**config.mk**
```make
export PLATFORM = ihp-sg13g2
export DESIGN_NAME = ps2_rx_fifo
export DESIGN_NICKNAME = d
export VERILOG_FILES = /design/src/rtl/ps2_rx_fifo.sv
export SDC_FILE = /design/constraint.sdc
export NUM_CORES = 1
export LEC_CHECK = 0
export ABC_AREA = 1
export BUFFER_PORTS_ARGS = -buffer_cell sg13g2_buf_2
export CAP_MARGIN = 20
export CORE_ASPECT_RATIO = 1.75
export CORE_UTILIZATION = 45
export CTS_CLUSTER_DIAMETER = 100
export DETAILED_ROUTE_END_ITERATION = 10
export PLACE_DENSITY_LB_ADDON = 0.08
export SLEW_MARGIN = 25
export SYNTH_ARGS = -nofsm -noshare
export SYNTH_HDL_FRONTEND = slang
export SYNTH_SLANG_ARGS = --single-unit
```
**constraint.sdc**
```tcl
create_clock -name clk_100 -period 4.1 [get_ports clk_100]
set_input_delay 0.82 -clock clk_100 [delete_from_list [all_inputs] [get_ports clk_100]]
set_output_delay 0.82 -clock clk_100 [all_outputs]
set_load 0.01 [all_outputs]
```
**src/rtl/ps2_rx_fifo.sv**
```systemverilog
// PS/2 device receiver with first-word-fall-through scan-code FIFO.
// Raw ps2_clk/ps2_data are synchronised. The clock is glitch-filtered by a
// prescaled shift register. Frames are checked for odd parity and stop bit.
// Optional feature macro: PS2_INHIBIT_EN adds ps2_clk_oe, which holds the
// PS/2 clock low while the FIFO is full.
//
// state    | meaning
// ---------+-------------------------------------------------------
// S_IDLE   | waiting for a start bit (data low on a falling edge)
// S_DATA   | shifting in 8 data bits, LSB first
// S_PARITY | latching the parity bit
// S_STOP   | checking the stop bit, then push / flag error

module ps2_rx_fifo #(
    parameter int CLK_DIV     = 4,
    parameter int FILTER_LEN  = 8,
    parameter int ADDR_W      = 4,
    parameter int TIMEOUT_CYC = 200000
) (
    input  logic              clk_100,
    input  logic              reset,
    input  logic              ps2_clk,
    input  logic              ps2_data,
    input  logic              read,
    input  logic              clr_err,
    output logic              scan_ready,
    output logic [7:0]        scan_code,
    output logic [ADDR_W:0]   fifo_count,
    output logic              parity_err,
    output logic              frame_err,
`ifdef PS2_INHIBIT_EN
    output logic              ps2_clk_oe,
`endif
    output logic              overflow
);

    localparam int DEPTH = 2 ** ADDR_W;
    localparam int PW    = (CLK_DIV > 1) ? $clog2(CLK_DIV) : 1;
    localparam int TW    = $clog2(TIMEOUT_CYC + 1);

    typedef enum logic [1:0] {S_IDLE, S_DATA, S_PARITY, S_STOP} state_t;

    state_t              state;
    logic                clk_s1, clk_s2, data_s1, data_s2;
    logic [PW-1:0]       prsc;
    logic                smp_stb;
    logic [FILTER_LEN-1:0] filt_sr;
    logic                filt_clk;
    logic                fall_stb;
    logic [TW-1:0]       to_cnt;
    logic                timeout;
    logic [2:0]          bit_cnt;
    logic [7:0]          shreg;
    logic                par_bit;
    logic                par_ok, stop_stb, push, pop, full, wr_en;
    logic                par_set, frm_set, ovf_set;
    logic [ADDR_W:0]     wr_ptr, rd_ptr;
    logic [7:0]          mem [DEPTH];

    assign smp_stb  = (prsc == PW'(CLK_DIV - 1));
    // Strobe in the one cycle where the filter has seen all-low but filt_clk is still high.
    assign fall_stb = filt_clk && (filt_sr == '0);
    assign timeout  = (state != S_IDLE) && !fall_stb && (to_cnt == TW'(TIMEOUT_CYC - 1));
    assign par_ok   = ^{shreg, par_bit};
    assign stop_stb = fall_stb && (state == S_STOP);
    assign push     = stop_stb && data_s2 && par_ok;
    assign par_set  = stop_stb && data_s2 && !par_ok;
    assign frm_set  = (stop_stb && !data_s2) || timeout;

    assign fifo_count = wr_ptr - rd_ptr;
    assign scan_ready = (fifo_count != '0);
    assign full       = (fifo_count == (ADDR_W + 1)'(DEPTH));
    assign pop        = read && scan_ready;
    assign wr_en      = push && (!full || pop);
    assign ovf_set    = push && full && !pop;
    assign scan_code  = scan_ready ? mem[rd_ptr[ADDR_W-1:0]] : 8'h00;

    // Two-flop synchronisers for the asynchronous PS/2 lines (idle high).
    always_ff @(posedge clk_100) begin
        if (reset) begin
            clk_s1  <= 1'b1;
            clk_s2  <= 1'b1;
            data_s1 <= 1'b1;
            data_s2 <= 1'b1;
        end else begin
            clk_s1  <= ps2_clk;
            clk_s2  <= clk_s1;
            data_s1 <= ps2_data;
            data_s2 <= data_s1;
        end
    end

    // Prescaler producing the filter sample strobe.
    always_ff @(posedge clk_100) begin
        if (reset)        prsc <= '0;
        else if (smp_stb) prsc <= '0;
        else              prsc <= prsc + PW'(1);
    end

    // Majority-free glitch filter: output changes only after FILTER_LEN equal samples.
    always_ff @(posedge clk_100) begin
        if (reset) begin
            filt_sr  <= '1;
            filt_clk <= 1'b1;
        end else begin
            if (smp_stb) filt_sr <= {filt_sr[FILTER_LEN-2:0], clk_s2};
            if (&filt_sr)             filt_clk <= 1'b1;
            else if (filt_sr == '0)   filt_clk <= 1'b0;
        end
    end

    // Frame FSM with inter-edge timeout.
    always_ff @(posedge clk_100) begin
        if (reset) begin
            state   <= S_IDLE;
            bit_cnt <= '0;
            shreg   <= '0;
            par_bit <= 1'b0;
            to_cnt  <= '0;
        end else begin
            if (state == S_IDLE || fall_stb || timeout) to_cnt <= '0;
            else                                        to_cnt <= to_cnt + TW'(1);

            if (timeout) begin
                state <= S_IDLE;
            end else if (fall_stb) begin
                case (state)
                    S_IDLE: begin
                        if (!data_s2) begin
                            state   <= S_DATA;
                            bit_cnt <= '0;
                        end
                    end
                    S_DATA: begin
                        shreg   <= {data_s2, shreg[7:1]};
                        bit_cnt <= bit_cnt + 3'd1;
                        if (bit_cnt == 3'd7) state <= S_PARITY;
                    end
                    S_PARITY: begin
                        par_bit <= data_s2;
                        state   <= S_STOP;
                    end
                    default: state <= S_IDLE;
                endcase
            end
        end
    end

    // Sticky error flags; a set in the same cycle beats clr_err.
    always_ff @(posedge clk_100) begin
        if (reset) begin
            parity_err <= 1'b0;
            frame_err  <= 1'b0;
            overflow   <= 1'b0;
        end else begin
            if (par_set)      parity_err <= 1'b1;
            else if (clr_err) parity_err <= 1'b0;
            if (frm_set)      frame_err  <= 1'b1;
            else if (clr_err) frame_err  <= 1'b0;
            if (ovf_set)      overflow   <= 1'b1;
            else if (clr_err) overflow   <= 1'b0;
        end
    end

    // FIFO pointers; widths of ADDR_W+1 let full and empty be told apart.
    always_ff @(posedge clk_100) begin
        if (reset) begin
            wr_ptr <= '0;
            rd_ptr <= '0;
        end else begin
            if (wr_en) wr_ptr <= wr_ptr + (ADDR_W + 1)'(1);
            if (pop)   rd_ptr <= rd_ptr + (ADDR_W + 1)'(1);
        end
    end

    // FIFO storage, written with the byte completed by the stop bit.
    always_ff @(posedge clk_100) begin
        if (wr_en) mem[wr_ptr[ADDR_W-1:0]] <= shreg;
    end

`ifdef PS2_INHIBIT_EN
    // Hold the PS/2 clock low once full between frames; release with two free slots.
    always_ff @(posedge clk_100) begin
        if (reset)
            ps2_clk_oe <= 1'b0;
        else if (full && state == S_IDLE)
            ps2_clk_oe <= 1'b1;
        else if (fifo_count <= (ADDR_W + 1)'(DEPTH - 2))
            ps2_clk_oe <= 1'b0;
    end
`endif

endmodule

```
After elaboration in Yosys (flattened, before gate mapping):

Memories as Yosys holds them, arrays and structs flattened. A register that Yosys moved wholly into a read port is not among the register bits.
Cells that the tools add are included.
W data, S select, Z words.

* reduce and logical (&&, ||, !) cells: 39
* bitwise logic cells: 1
* muxes and demuxes: 14
* equality and inequality tests: 9
* add/sub/neg operators: 6

Operator list (count)
* $add A18 B1 Y18 const B: 1
* $eq A18 B18 Y1 const B: 1
* $logic_and A1 B1 Y1: 12
* $add A5 B1 Y5 const B: 2
* $reduce_bool A2 Y1: 5
* $reduce_and A3 Y1: 3
* $reduce_xor A9 Y1: 1
* $logic_not A8 Y1: 1
* $mux W4: 2
* $mux W8: 1
* $reduce_and A8 Y1: 1
* $reduce_or A2 Y1: 4
* $eq A2 B2 Y1 const B: 3
* $mux W1: 6
* $pmux W2 S3: 1
* $pmux W3 S2: 1
* $eq A5 B5 Y1 const B: 1
* $logic_not A1 Y1: 5
* $reduce_bool A5 Y1: 1
* $sub A5 B5 Y5: 1
* $logic_or A1 B1 Y1: 4
* $mux W2: 2
* $ne A2 B2 Y1 const B: 2
* $reduce_and A4 Y1: 1
* other kinds (7): 7

* input bits: 6
* flip-flop bits (word level): 60
* output and inout bits: 17
* bits in writable memories: 128
* logic and storage cells: 87
* memories: 1

Memory list
* mem: words 16, width 8, rd ports 1, clocked after memory_dff 1, write ports 1, line 58 `logic [7:0] mem [DEPTH];`

Logic depth before layout (Yosys ltp):

Gate-level depths: netlist of run 1.

* depth after elaboration: 8
* depth in mapped cells: 17
* depth with buffers taken out: 15

Worst setup path after synthesis of run 1:

No wires, ideal clock.

* path type: register to output
* start: reg wr_ptr[1]
* end: out scan_code[0]
* stages on the path, launching flop included: 12
* path buffers: 2
* data arrival time: 1.101 ns
* setup slack: 2.179 ns
* data required time: 3.280 ns
* cells stage by stage: dfrbpq_1 > buf_8 > xor2_1 > nor2_1 > nor2_2 > nand2_1 > nand3_1 > nor2b_2 > nor2_1 > nor2b_1 > buf_2 > nor2_1

* cells in the longest elaborated chain, start to end: 3

RTL lines
* start, declared: line 57 `logic [ADDR_W:0] wr_ptr, rd_ptr;`
* start signal, assigned: line 171 `if (wr_en) wr_ptr <= wr_ptr + (ADDR_W + 1)'(1);`
* $sub A5 B5 Y5: line 70 `assign fifo_count = wr_ptr - rd_ptr;`
* named net fifo_count[3]: line 28 `output logic [ADDR_W:0] fifo_count,`
* $reduce_bool A5 Y1: line 71 `assign scan_ready = (fifo_count != '0);`
* $mux W8: line 76 `assign scan_code = scan_ready ? mem[rd_ptr[ADDR_W-1:0]] : 8'h00;`
* end, declared: line 27 `output logic [7:0] scan_code,`

The timed path passes the listed nets, and every way through them passes these cells.

==> run summary, run 1 <==
Crit Path Max Fanout -> 8
Buf/Inv on CP -> 6
Worst-path clk slew -> 30 ps
Port-buffer cells -> 22
Detail Route Antenna Nets -> 0
Syn Inst Count -> 1,231
data arrival time of the worst path -> 2190 ps
internal power -> 3.75 mW
clock group share of total power -> 0.389
setup repair bufs after CTS -> 0
CP Cell Sequence -> buf_1, buf_1, buf_1, buf_1, buf_1, mux2_1, a22oi_1, a21oi_1, a21oi_1, nor2_1, buf_2
clock buffer depth -> 3
part of the power in combinational logic -> 0.041
post-cts resize count -> 0
max-cap check violation count -> 0
relative slew slack -> 0.732
internal reg-to-reg setup slack -> 1730 ps
DR iter-0 viols -> 479
Slew @ Worst Pin -> 671 ps
vias in the first global route -> 8,663
HP Start -> prsc[0]$_SDFF_PP0_
layout cell share with drive strength beyond 1 -> 0.0599
Clock Latency Late Sink -> 380 ps
Die Wd -> 187 um
Syn Std Cell Area -> 0.0183 mm^2
CTS buffer count -> 49
global routing usage on Metal4 -> 0.00304
delay-heaviest family, CP -> buffers and inverters
drt first pass iters -> 4
vias after detailed routing -> 8,448
row cnt -> 70
sw frac -> 0.160
reg2reg end -> mem[6][1]$_DFFE_PP_
post-synthesis sequential area ratio -> 0.515
Setup Viol. Count Final -> 0
Leakage -> 1260 nW
WS Path Type -> reg2out
Period minus WS final -> 3010 ps
Layout Cells excl Fill -> 1,487
placed insts -> 1,438
Synth-to-Final Area Change -> 15.4%
r2r startpoint -> filt_sr[3]$_SDFFE_PP1P_
Yosys Warn Count -> 1
DPL Wire Length -> 27.9 mm
run status -> finished, violations left
Metal2 Resource Use GR -> 0.249
Hold Path Class -> reg2reg
Synth cell types -> 30
Die ar. -> 0.0565 mm^2
commonest non-fill, non-tap cells in the layout -> nand2_1 (300), dfrbpq_1 (192), tiehi (192), nand3_1 (163), buf_1 (98)
failing checks -> fanout limit
vias per cell -> 5.68
final worst path period share -> 0.734
critical path launch point type -> flop
Reg2Reg Depth -> 13
DRC viols -> 0
GP Congestion -> 0.506
critical path endpoint category -> output pin
Yosys reg bits -> 192
Sequential Power Share -> 0.570
busiest grt layer -> Metal2
most frequent CP cell -> buf_1
CP Data Required Time -> 3280 ps
Die Height -> 302 um
Mean Syn Cell Area -> 14.8 um^2
core area -> 0.0401 mm^2
post-DR wirelength/cell -> 24.4 um
WP depth -> 11
total track usage -> 0.0883
Post-Route WL -> 36.3 mm
TritonCTS clock tree -> done
# diodes -> 0
# IOs -> 23
total gr overflow -> 0
CTS H-tree lvls -> 5
crit-path max cell delay -> 230 ps
peak supply drop -> 0.0101 V
first-pass GRT wire length -> 57.0 mm
Peak Freq -> 332 MHz
switching power -> 0.715 mW
PD cells -> 212 mW/mm^2
RSZ-0062 raised after global routing -> false
number of max-fanout violations in the final report -> 1
clock sink count -> 192
setup TNS -> 0 ps
final hold vios -> 0
Worst Setup EP -> scan_code[3]
cts hold-fix bufs -> 0
Final Slew Violations -> 0
Total Nets Final -> 1,495
Initial Util -> 0.455
antenna violations before repair -> 0
CTS root buf -> buf_8
commonest non-fill, non-tap cell in the layout -> nand2_1
Metal3 global-route usage -> 0.118
largest net degree at the start of global routing -> 17
slowest CP cell -> buf_1
Fin Clk Skew -> 5.69 ps
tap cells -> 0
layer usage:
| metal | vias up | routed length [um] |
|---|---|---|
| Metal5 | - | 0 |
| Metal4 | 0 | 1660 |
| Metal3 | 191 | 13900 |
| Metal2 | 3774 | 20700 |
| Metal1 | 4483 | - |
power by group through the flow:
stage          Combinational (mW)  Clock [mW]  Sequential (mW)
5_1_grt                     0.206        1.84             2.55
3_3_place_gp                0.181           0             2.57
2_1_floorplan               0.125           0             2.57
6_report                    0.184        1.74             2.55
3_5_place_dp                0.180           0             2.57
4_1_cts                     0.181        1.76             2.55
state kept, by name, summed over array words and instances (netlist names), named ones only:
register,cells
rd_ptr,5
clk_s2,1
overflow,1
par_bit,1
data_s2,1
shreg,8
wr_ptr,5
data_s1,1
parity_err,1
bit_cnt,3
prsc,2
frame_err,1
filt_clk,1
to_cnt,18
state,2
mem,128
clk_s1,1
filt_sr,8
layout make-up:
type	instances	area (um^2)
tie cells	192	1390
clock buffers	49	1500
flip-flops and latches	192	9410
repair buffers	120	911
fillers	2400	19100
multi-input cells	867	7490
inverters	67	368
logic make-up (layout without fill, tap and decap cells):
group                  Yosys count  after routing  synth area share
AO/OA/AOI/OAI                  152            152            0.0766
XOR/XNOR                        22             22            0.0175
buffers and inverters          171            236            0.0745
flip-flops                     192            192             0.515
multiplexers                     9              9           0.00894
other                            1            192          0.000397
AND/OR/NAND/NOR                684            684             0.307
Yosys cell counts:
cell type	n	area (um^2)
nor2_2	2	21.8
inv_1	65	354
buf_1	80	581
nand3_1	163	1480
a22oi_1	7	75.9
buf_8	13	307
nand2b_1	55	499
nor2b_2	3	38.1
tiehi	1	7.26
mux2_1	9	163
and2_1	4	36.3
nor4_1	5	54.4
nor3_2	5	81.6
a21oi_1	59	535
nor2b_1	8	72.6
inv_2	2	14.5
nand2_2	5	54.4
a21o_1	2	25.4
buf_2	10	90.7
nand4_1	20	218
nand2_1	300	2180
xor2_1	5	72.6
nand2b_2	1	14.5
nor2_1	89	646
nor3_1	23	209
o21ai_1	84	762
buf_4	1	14.5
dfrbpq_1	192	9410
or2_1	1	9.07
xnor2_1	17	247
through the flow:
stage | util | power [mW] | hold WS [ps] | worst slack, ps | instance area [um^2]
after floorplan | - | 2.69 | 245 | 2180 | 19700
after global placement | 0.488 | 2.75 | 259 | 1560 | 19600
after CTS | 0.525 | 4.49 | 267 | 1060 | 21100
after detailed placement | 0.488 | 2.75 | 260 | 1480 | 19600
after global routing | 0.525 | 4.59 | 275 | 885 | 21100
final | 0.525 | 4.47 | 267 | 1090 | 21100
how the worst min path moves through the flow:
stage | end | slack (ps) | depth (start not counted)
floorplan | prsc[0]$_SDFF_PP0_ | 240 | 1
global placement | clk_s2$_SDFF_PP1_ | 260 | 1
detailed placement | clk_s2$_SDFF_PP1_ | 260 | 1
CTS | clk_s2$_SDFF_PP1_ | 270 | 1
global route | clk_s2$_SDFF_PP1_ | 270 | 1
finish | prsc[0]$_SDFF_PP0_ | 270 | 1
Power figures use the tool's default switching activity.
==> run 2: changes to the inputs <==
- clock period: 4.1 -> 3.15 ns (I/O delays scaled with it)
==> run summary, run 2 (synthesized netlist as in run 1, its figures left out) <==
Fin Clk Skew -> 11.1 ps (was 5.69 ps)
critical path launch point type -> flop (unchanged)
commonest non-fill, non-tap cell in the layout -> nand2_1 (unchanged)
tap cells -> 0 (unchanged)
Final Hold Slack -> 270 ps (was 267 ps)
Post-Route WL -> 36.4 mm (was 36.3 mm)
WS Path Type -> reg2out (unchanged)
TritonCTS clock tree -> done (unchanged)
Hold Path Class -> reg2reg (unchanged)
Metal3 WL post-DR -> 13.8 mm (was 13.9 mm)
Initial Util -> 0.455 (unchanged)
Die ar. -> 0.0565 mm^2 (unchanged)
Port-buffer cells -> 22 (unchanged)
critical path endpoint category -> output pin (unchanged)
fin util -> 0.525 (about the same)
number of max-fanout violations in the final report -> 1 (unchanged)
post-DR wirelength/cell -> 24.5 um (was 24.4 um)
Clock Latency Late Sink -> 380 ps (about the same)
GP Congestion -> 0.490 (was 0.506)
final hold vios -> 0 (unchanged)
DR iter-0 viols -> 514 (was 479)
first-pass GRT wire length -> 56.3 mm (was 57.0 mm)
most frequent CP cell -> buf_1 (unchanged)
Leakage -> 1260 nW (about the same)
RSZ-0062 raised after global routing -> false (unchanged)
DP Area -> 0.0196 mm^2 (about the same)
Buf/Inv on CP -> 5 (was 6)
Die Wd -> 187 um (unchanged)
Slew @ Worst Pin -> 653 ps (was 671 ps)
vias in the first global route -> 8,361 (was 8,663)
largest net degree at the start of global routing -> 17 (unchanged)
delay-heaviest family, CP -> buffers and inverters (unchanged)
total gr overflow -> 0 (unchanged)
Layout Cells excl Fill -> 1,485 (was 1,487)
Die Height -> 302 um (unchanged)
setup repair bufs after CTS -> 0 (unchanged)
Setup Viol. Count Final -> 0 (unchanged)
post-route setup slack -> 485 ps (was 1090 ps)
CTS buffer count -> 49 (unchanged)
commonest non-fill, non-tap cells in the layout -> nand2_1 (300), dfrbpq_1 (192), tiehi (192), nand3_1 (163), buf_1 (95) (was nand2_1 (300), dfrbpq_1 (192), tiehi (192), nand3_1 (163), buf_1 (98))
FF+latch area -> 0.00941 mm^2 (unchanged)
placed insts -> 1,436 (was 1,438)
Final Slew Violations -> 0 (unchanged)
CP Cell Sequence -> buf_1, buf_1, buf_1, buf_1, mux2_1, a22oi_1, a21oi_1, a21oi_1, nor2_1, buf_2 (was buf_1, buf_1, buf_1, buf_1, buf_1, mux2_1, a22oi_1, a21oi_1, a21oi_1, nor2_1, buf_2)
cts hold-fix bufs -> 0 (unchanged)
CTS root buf -> buf_8 (unchanged)
Largest register FFs -> 128 (unchanged)
vias after detailed routing -> 8,476 (was 8,448)
layout cell share with drive strength beyond 1 -> 0.0606 (was 0.0599)
final worst path period share -> 0.846
max-cap check violation count -> 0 (unchanged)
DRT Metal2 WL -> 21.1 mm (was 20.7 mm)
Synth-to-Final Area Change -> 15.3% (was 15.4%)
vias per cell -> 5.71 (was 5.68)
multi-input logic area -> 0.00749 mm^2 (unchanged)
# diodes -> 0 (unchanged)
slowest CP cell -> buf_1 (unchanged)
Metal4 wire length -> 1.47 mm (was 1.66 mm)
peak supply drop -> 0.00495 V (was 0.0101 V)
drt first pass iters -> 5 (was 4)
PD cells -> 276 mW/mm^2 (was 212 mW/mm^2)
Worst-path clk slew -> 30 ps (about the same)
run status -> finished, violations left (unchanged)
relative slew slack -> 0.740 (was 0.732)
data arrival time of the worst path -> 2040 ps (was 2190 ps)
clock buffer depth -> 3 (unchanged)
total track usage -> 0.0883 (about the same)
HP Start -> clk_s1$_SDFF_PP1_ (was prsc[0]$_SDFF_PP0_)
crit-path max cell delay -> 230 ps (about the same)
Crit Path Max Fanout -> 8 (unchanged)
# IOs -> 23 (unchanged)
Peak Freq -> 375 MHz
final non-filler cell area -> 0.0211 mm^2 (about the same)
clock sink count -> 192 (unchanged)
DRC viols -> 0 (unchanged)
setup TNS -> 0 ps (unchanged)
CTS H-tree lvls -> 5 (unchanged)
Total Nets Final -> 1,493 (was 1,495)
failing checks -> fanout limit (unchanged)
Power Total -> 5.81 mW (was 4.47 mW)
antenna violations before repair -> 0 (unchanged)
CP Data Required Time -> 2520 ps (was 3280 ps)
post-cts resize count -> 0 (unchanged)
core area -> 0.0401 mm^2 (unchanged)
final-layout fill cell count -> 2,395 (was 2,400)
Period minus WS final -> 2670 ps
Detail Route Antenna Nets -> 0 (unchanged)
row cnt -> 70 (unchanged)
pre-CTS WS -> 892 ps (was 1480 ps)
r2r startpoint -> filt_sr[3]$_SDFFE_PP1P_ (unchanged)
DPL Wire Length -> 27.7 mm (was 27.9 mm)
-- run 2: cell count changes in the layout (fill, tap and decap cells not counted), sizes merged --
cell	before	now
buf	169	167
-- run 2: path summary, 6_finish.rpt --
check | to | slack [ps] | depth (start not counted)
worst max-delay path | scan_code[5] | 480 | 10
worst min-delay path | clk_s2$_SDFF_PP1_ | 270 | 1
worst max register to register | mem[7][7]$_DFFE_PP_ | 950 | 13
worst min register to register | clk_s2$_SDFF_PP1_ | 270 | 1
-- run 2: layout make-up --
class,count,share of cell area
Inverter,67,0.0175
Timing Repair Buffer,118,0.0426
Sequential cell,192,0.447
Clock buffer,49,0.0714
Tie cell,192,0.0662
Multi-Input combinational cell,867,0.356
-- run 2: where the power goes --
group          total [mW]  internal (mW)  switching [mW]
logic               0.234         0.0695           0.164
registers            3.32           3.30          0.0114
clock network        2.26           1.51           0.753
-- run 2: worst reg2reg max path: cells and delay by family (launching register included) --
family | cells | stage delay [ps]
buffers and inverters | 4 | 640
and+or+nand+nor | 9 | 1240
DFF | 1 | 190
-- run 2: per-layer routing --
layer	share of wire	GRT usage
Metal3	0.38	0.116
Metal5	0	0
Metal4	0.040	0.000720
Metal2	0.58	0.255
==> run 3: changes to the inputs <==
- clock period: 3.15 -> 2.5 ns (I/O delays scaled with it)
==> run summary, run 3 (synthesized netlist as in run 1, its figures left out) <==
run status -> finished, violations left (unchanged)
failing checks -> fanout limit (unchanged)
DR iter-0 viols -> 476 (was 514)
DR top layer -> Metal4 (unchanged)
GP Congestion -> 0.487 (was 0.490)
final worst path period share -> 0.930
CTS buffer count -> 49 (unchanged)
clock buffer depth -> 3 (unchanged)
TritonCTS clock tree -> done (unchanged)
Die Height -> 302 um (unchanged)
Metal3 WL post-DR -> 14.0 mm (was 13.8 mm)
delay-heaviest family, CP -> buffers and inverters (unchanged)
peak supply drop -> 0.00484 V (was 0.00495 V)
Worst-path clk slew -> 30 ps (about the same)
tap cells -> 0 (unchanged)
number of max-fanout violations in the final report -> 1 (unchanged)
largest net degree at the start of global routing -> 17 (unchanged)
vias after detailed routing -> 8,514 (was 8,476)
row cnt -> 70 (unchanged)
cts hold-fix bufs -> 0 (unchanged)
antenna violations before repair -> 0 (unchanged)
PD cells -> 344 mW/mm^2 (was 276 mW/mm^2)
Die Wd -> 187 um (unchanged)
Detail Route Antenna Nets -> 0 (unchanged)
final hold vios -> 0 (unchanged)
Setup Viol. Count Final -> 0 (unchanged)
data arrival time of the worst path -> 1820 ps (was 2040 ps)
total gr overflow -> 0 (unchanged)
Period minus WS final -> 2320 ps
setup repair bufs after CTS -> 0 (unchanged)
crit-path max cell delay -> 230 ps (about the same)
clock sink count -> 192 (unchanged)
Buf/Inv on CP -> 4 (was 5)
Largest register FFs -> 128 (unchanged)
total track usage -> 0.0873 (was 0.0883)
CP Data Required Time -> 2000 ps (was 2520 ps)
Leakage -> 1250 nW (was 1260 nW)
Crit Path Max Fanout -> 8 (unchanged)
commonest non-fill, non-tap cell in the layout -> nand2_1 (unchanged)
Fin Clk Skew -> 4.28 ps (was 11.1 ps)
Post-Route WL -> 36.1 mm (was 36.4 mm)
vias per cell -> 5.62 (was 5.71)
Slew @ Worst Pin -> 379 ps (was 653 ps)
Port-buffer cells -> 22 (unchanged)
Final Slew Violations -> 0 (unchanged)
max-cap check violation count -> 0 (unchanged)
Clock Latency Late Sink -> 380 ps (about the same)
critical path endpoint category -> output pin (unchanged)
relative slew slack -> 0.849 (was 0.740)
DRT Metal2 WL -> 20.6 mm (was 21.1 mm)
drt first pass iters -> 5 (unchanged)
critical path launch point type -> flop (unchanged)
# IOs -> 23 (unchanged)
Power Total -> 7.33 mW (was 5.81 mW)
Peak Freq -> 430 MHz
commonest non-fill, non-tap cells in the layout -> nand2_1 (300), dfrbpq_1 (192), tiehi (192), nand3_1 (163), buf_1 (117) (was nand2_1 (300), dfrbpq_1 (192), tiehi (192), nand3_1 (163), buf_1 (95))
CTS root buf -> buf_8 (unchanged)
# diodes -> 0 (unchanged)
core area -> 0.0401 mm^2 (unchanged)
Metal4 wire length -> 1.48 mm (was 1.47 mm)
Hold Path Class -> reg2reg (unchanged)
RSZ-0062 raised after global routing -> false (unchanged)
first-pass GRT wire length -> 56.1 mm (was 56.3 mm)
most frequent CP cell -> buf_2 (was buf_1)
Synth-to-Final Area Change -> 16.7% (was 15.3%)
WS Path Type -> reg2out (unchanged)
Die ar. -> 0.0565 mm^2 (unchanged)
DRC viols -> 0 (unchanged)
layout cell share with drive strength beyond 1 -> 0.0666 (was 0.0606)
DPL Wire Length -> 27.6 mm (was 27.7 mm)
CTS H-tree lvls -> 5 (unchanged)
Total Nets Final -> 1,524 (was 1,493)
post-DR wirelength/cell -> 23.8 um (was 24.5 um)
vias in the first global route -> 8,482 (was 8,361)
Initial Util -> 0.455 (unchanged)
setup TNS -> 0 ps (unchanged)
CP Cell Sequence -> buf_2, buf_1, buf_2, mux2_1, a22oi_1, a21oi_1, nor2_1, nor2_1, buf_2 (was buf_1, buf_1, buf_1, buf_1, mux2_1, a22oi_1, a21oi_1, a21oi_1, nor2_1, buf_2)
slowest CP cell -> dfrbpq_1 (was buf_1)
[run 3: cell count changes in the layout (fill, tap and decap cells not counted), sizes merged]
cell / change
buf: +31
[run 3: layout make-up]
class | count | area [um^2]
Fill cell | 2366 | 18800
Sequential cell | 192 | 9410
Multi-Input combinational cell | 867 | 7490
Clock buffer | 49 | 1500
Tie cell | 192 | 1390
Timing Repair Buffer | 149 | 1140
Inverter | 67 | 372
[run 3: power breakdown]
part           internal (mW)  switching [mW]  total, mW
clock                   1.90           0.947       2.85
sequential              4.16          0.0151       4.18
combinational         0.0892           0.211      0.301
[run 3: final timing paths]
path                            cells after the start  slack [ps]                    from              endpoint
worst max-delay path                                9         180                    flop          scan_code[4]
worst min-delay path                                1         270       clk_s1$_SDFF_PP1_     clk_s2$_SDFF_PP1_
worst max register to register                     16         410  wr_ptr[1]$_SDFFE_PP0P_  mem[11][7]$_DFFE_PP_
worst min register to register                      1         270       clk_s1$_SDFF_PP1_     clk_s2$_SDFF_PP1_
[run 3: layer usage]
layer | vias up | GRT usage
Metal2 | 3785 | 0.242
Metal5 | - | 0
Metal3 | 183 | 0.119
Metal4 | 0 | 0.00376
Metal1 | 4546 | -
[run 3: metrics by stage]
step | cells | area, um^2 | hold WS (ps) | utilization | worst slack [ps]
2_1_floorplan | 1422 | 19700 | 245 | - | 899
3_3_place_gp | 1467 | 19800 | 257 | 0.493 | 414
3_5_place_dp | 1467 | 19800 | 259 | 0.493 | 423
4_1_cts | 1516 | 21300 | 261 | 0.531 | 12.1
5_1_grt | 1516 | 21300 | 257 | 0.531 | 22.3
6_report | 1516 | 21300 | 265 | 0.531 | 175
[run 3: timing repair]
action,CTS,global route
endpoints found under the setup margin,0,5
gates resized for setup,0,5
hold endpoints to repair,0,0
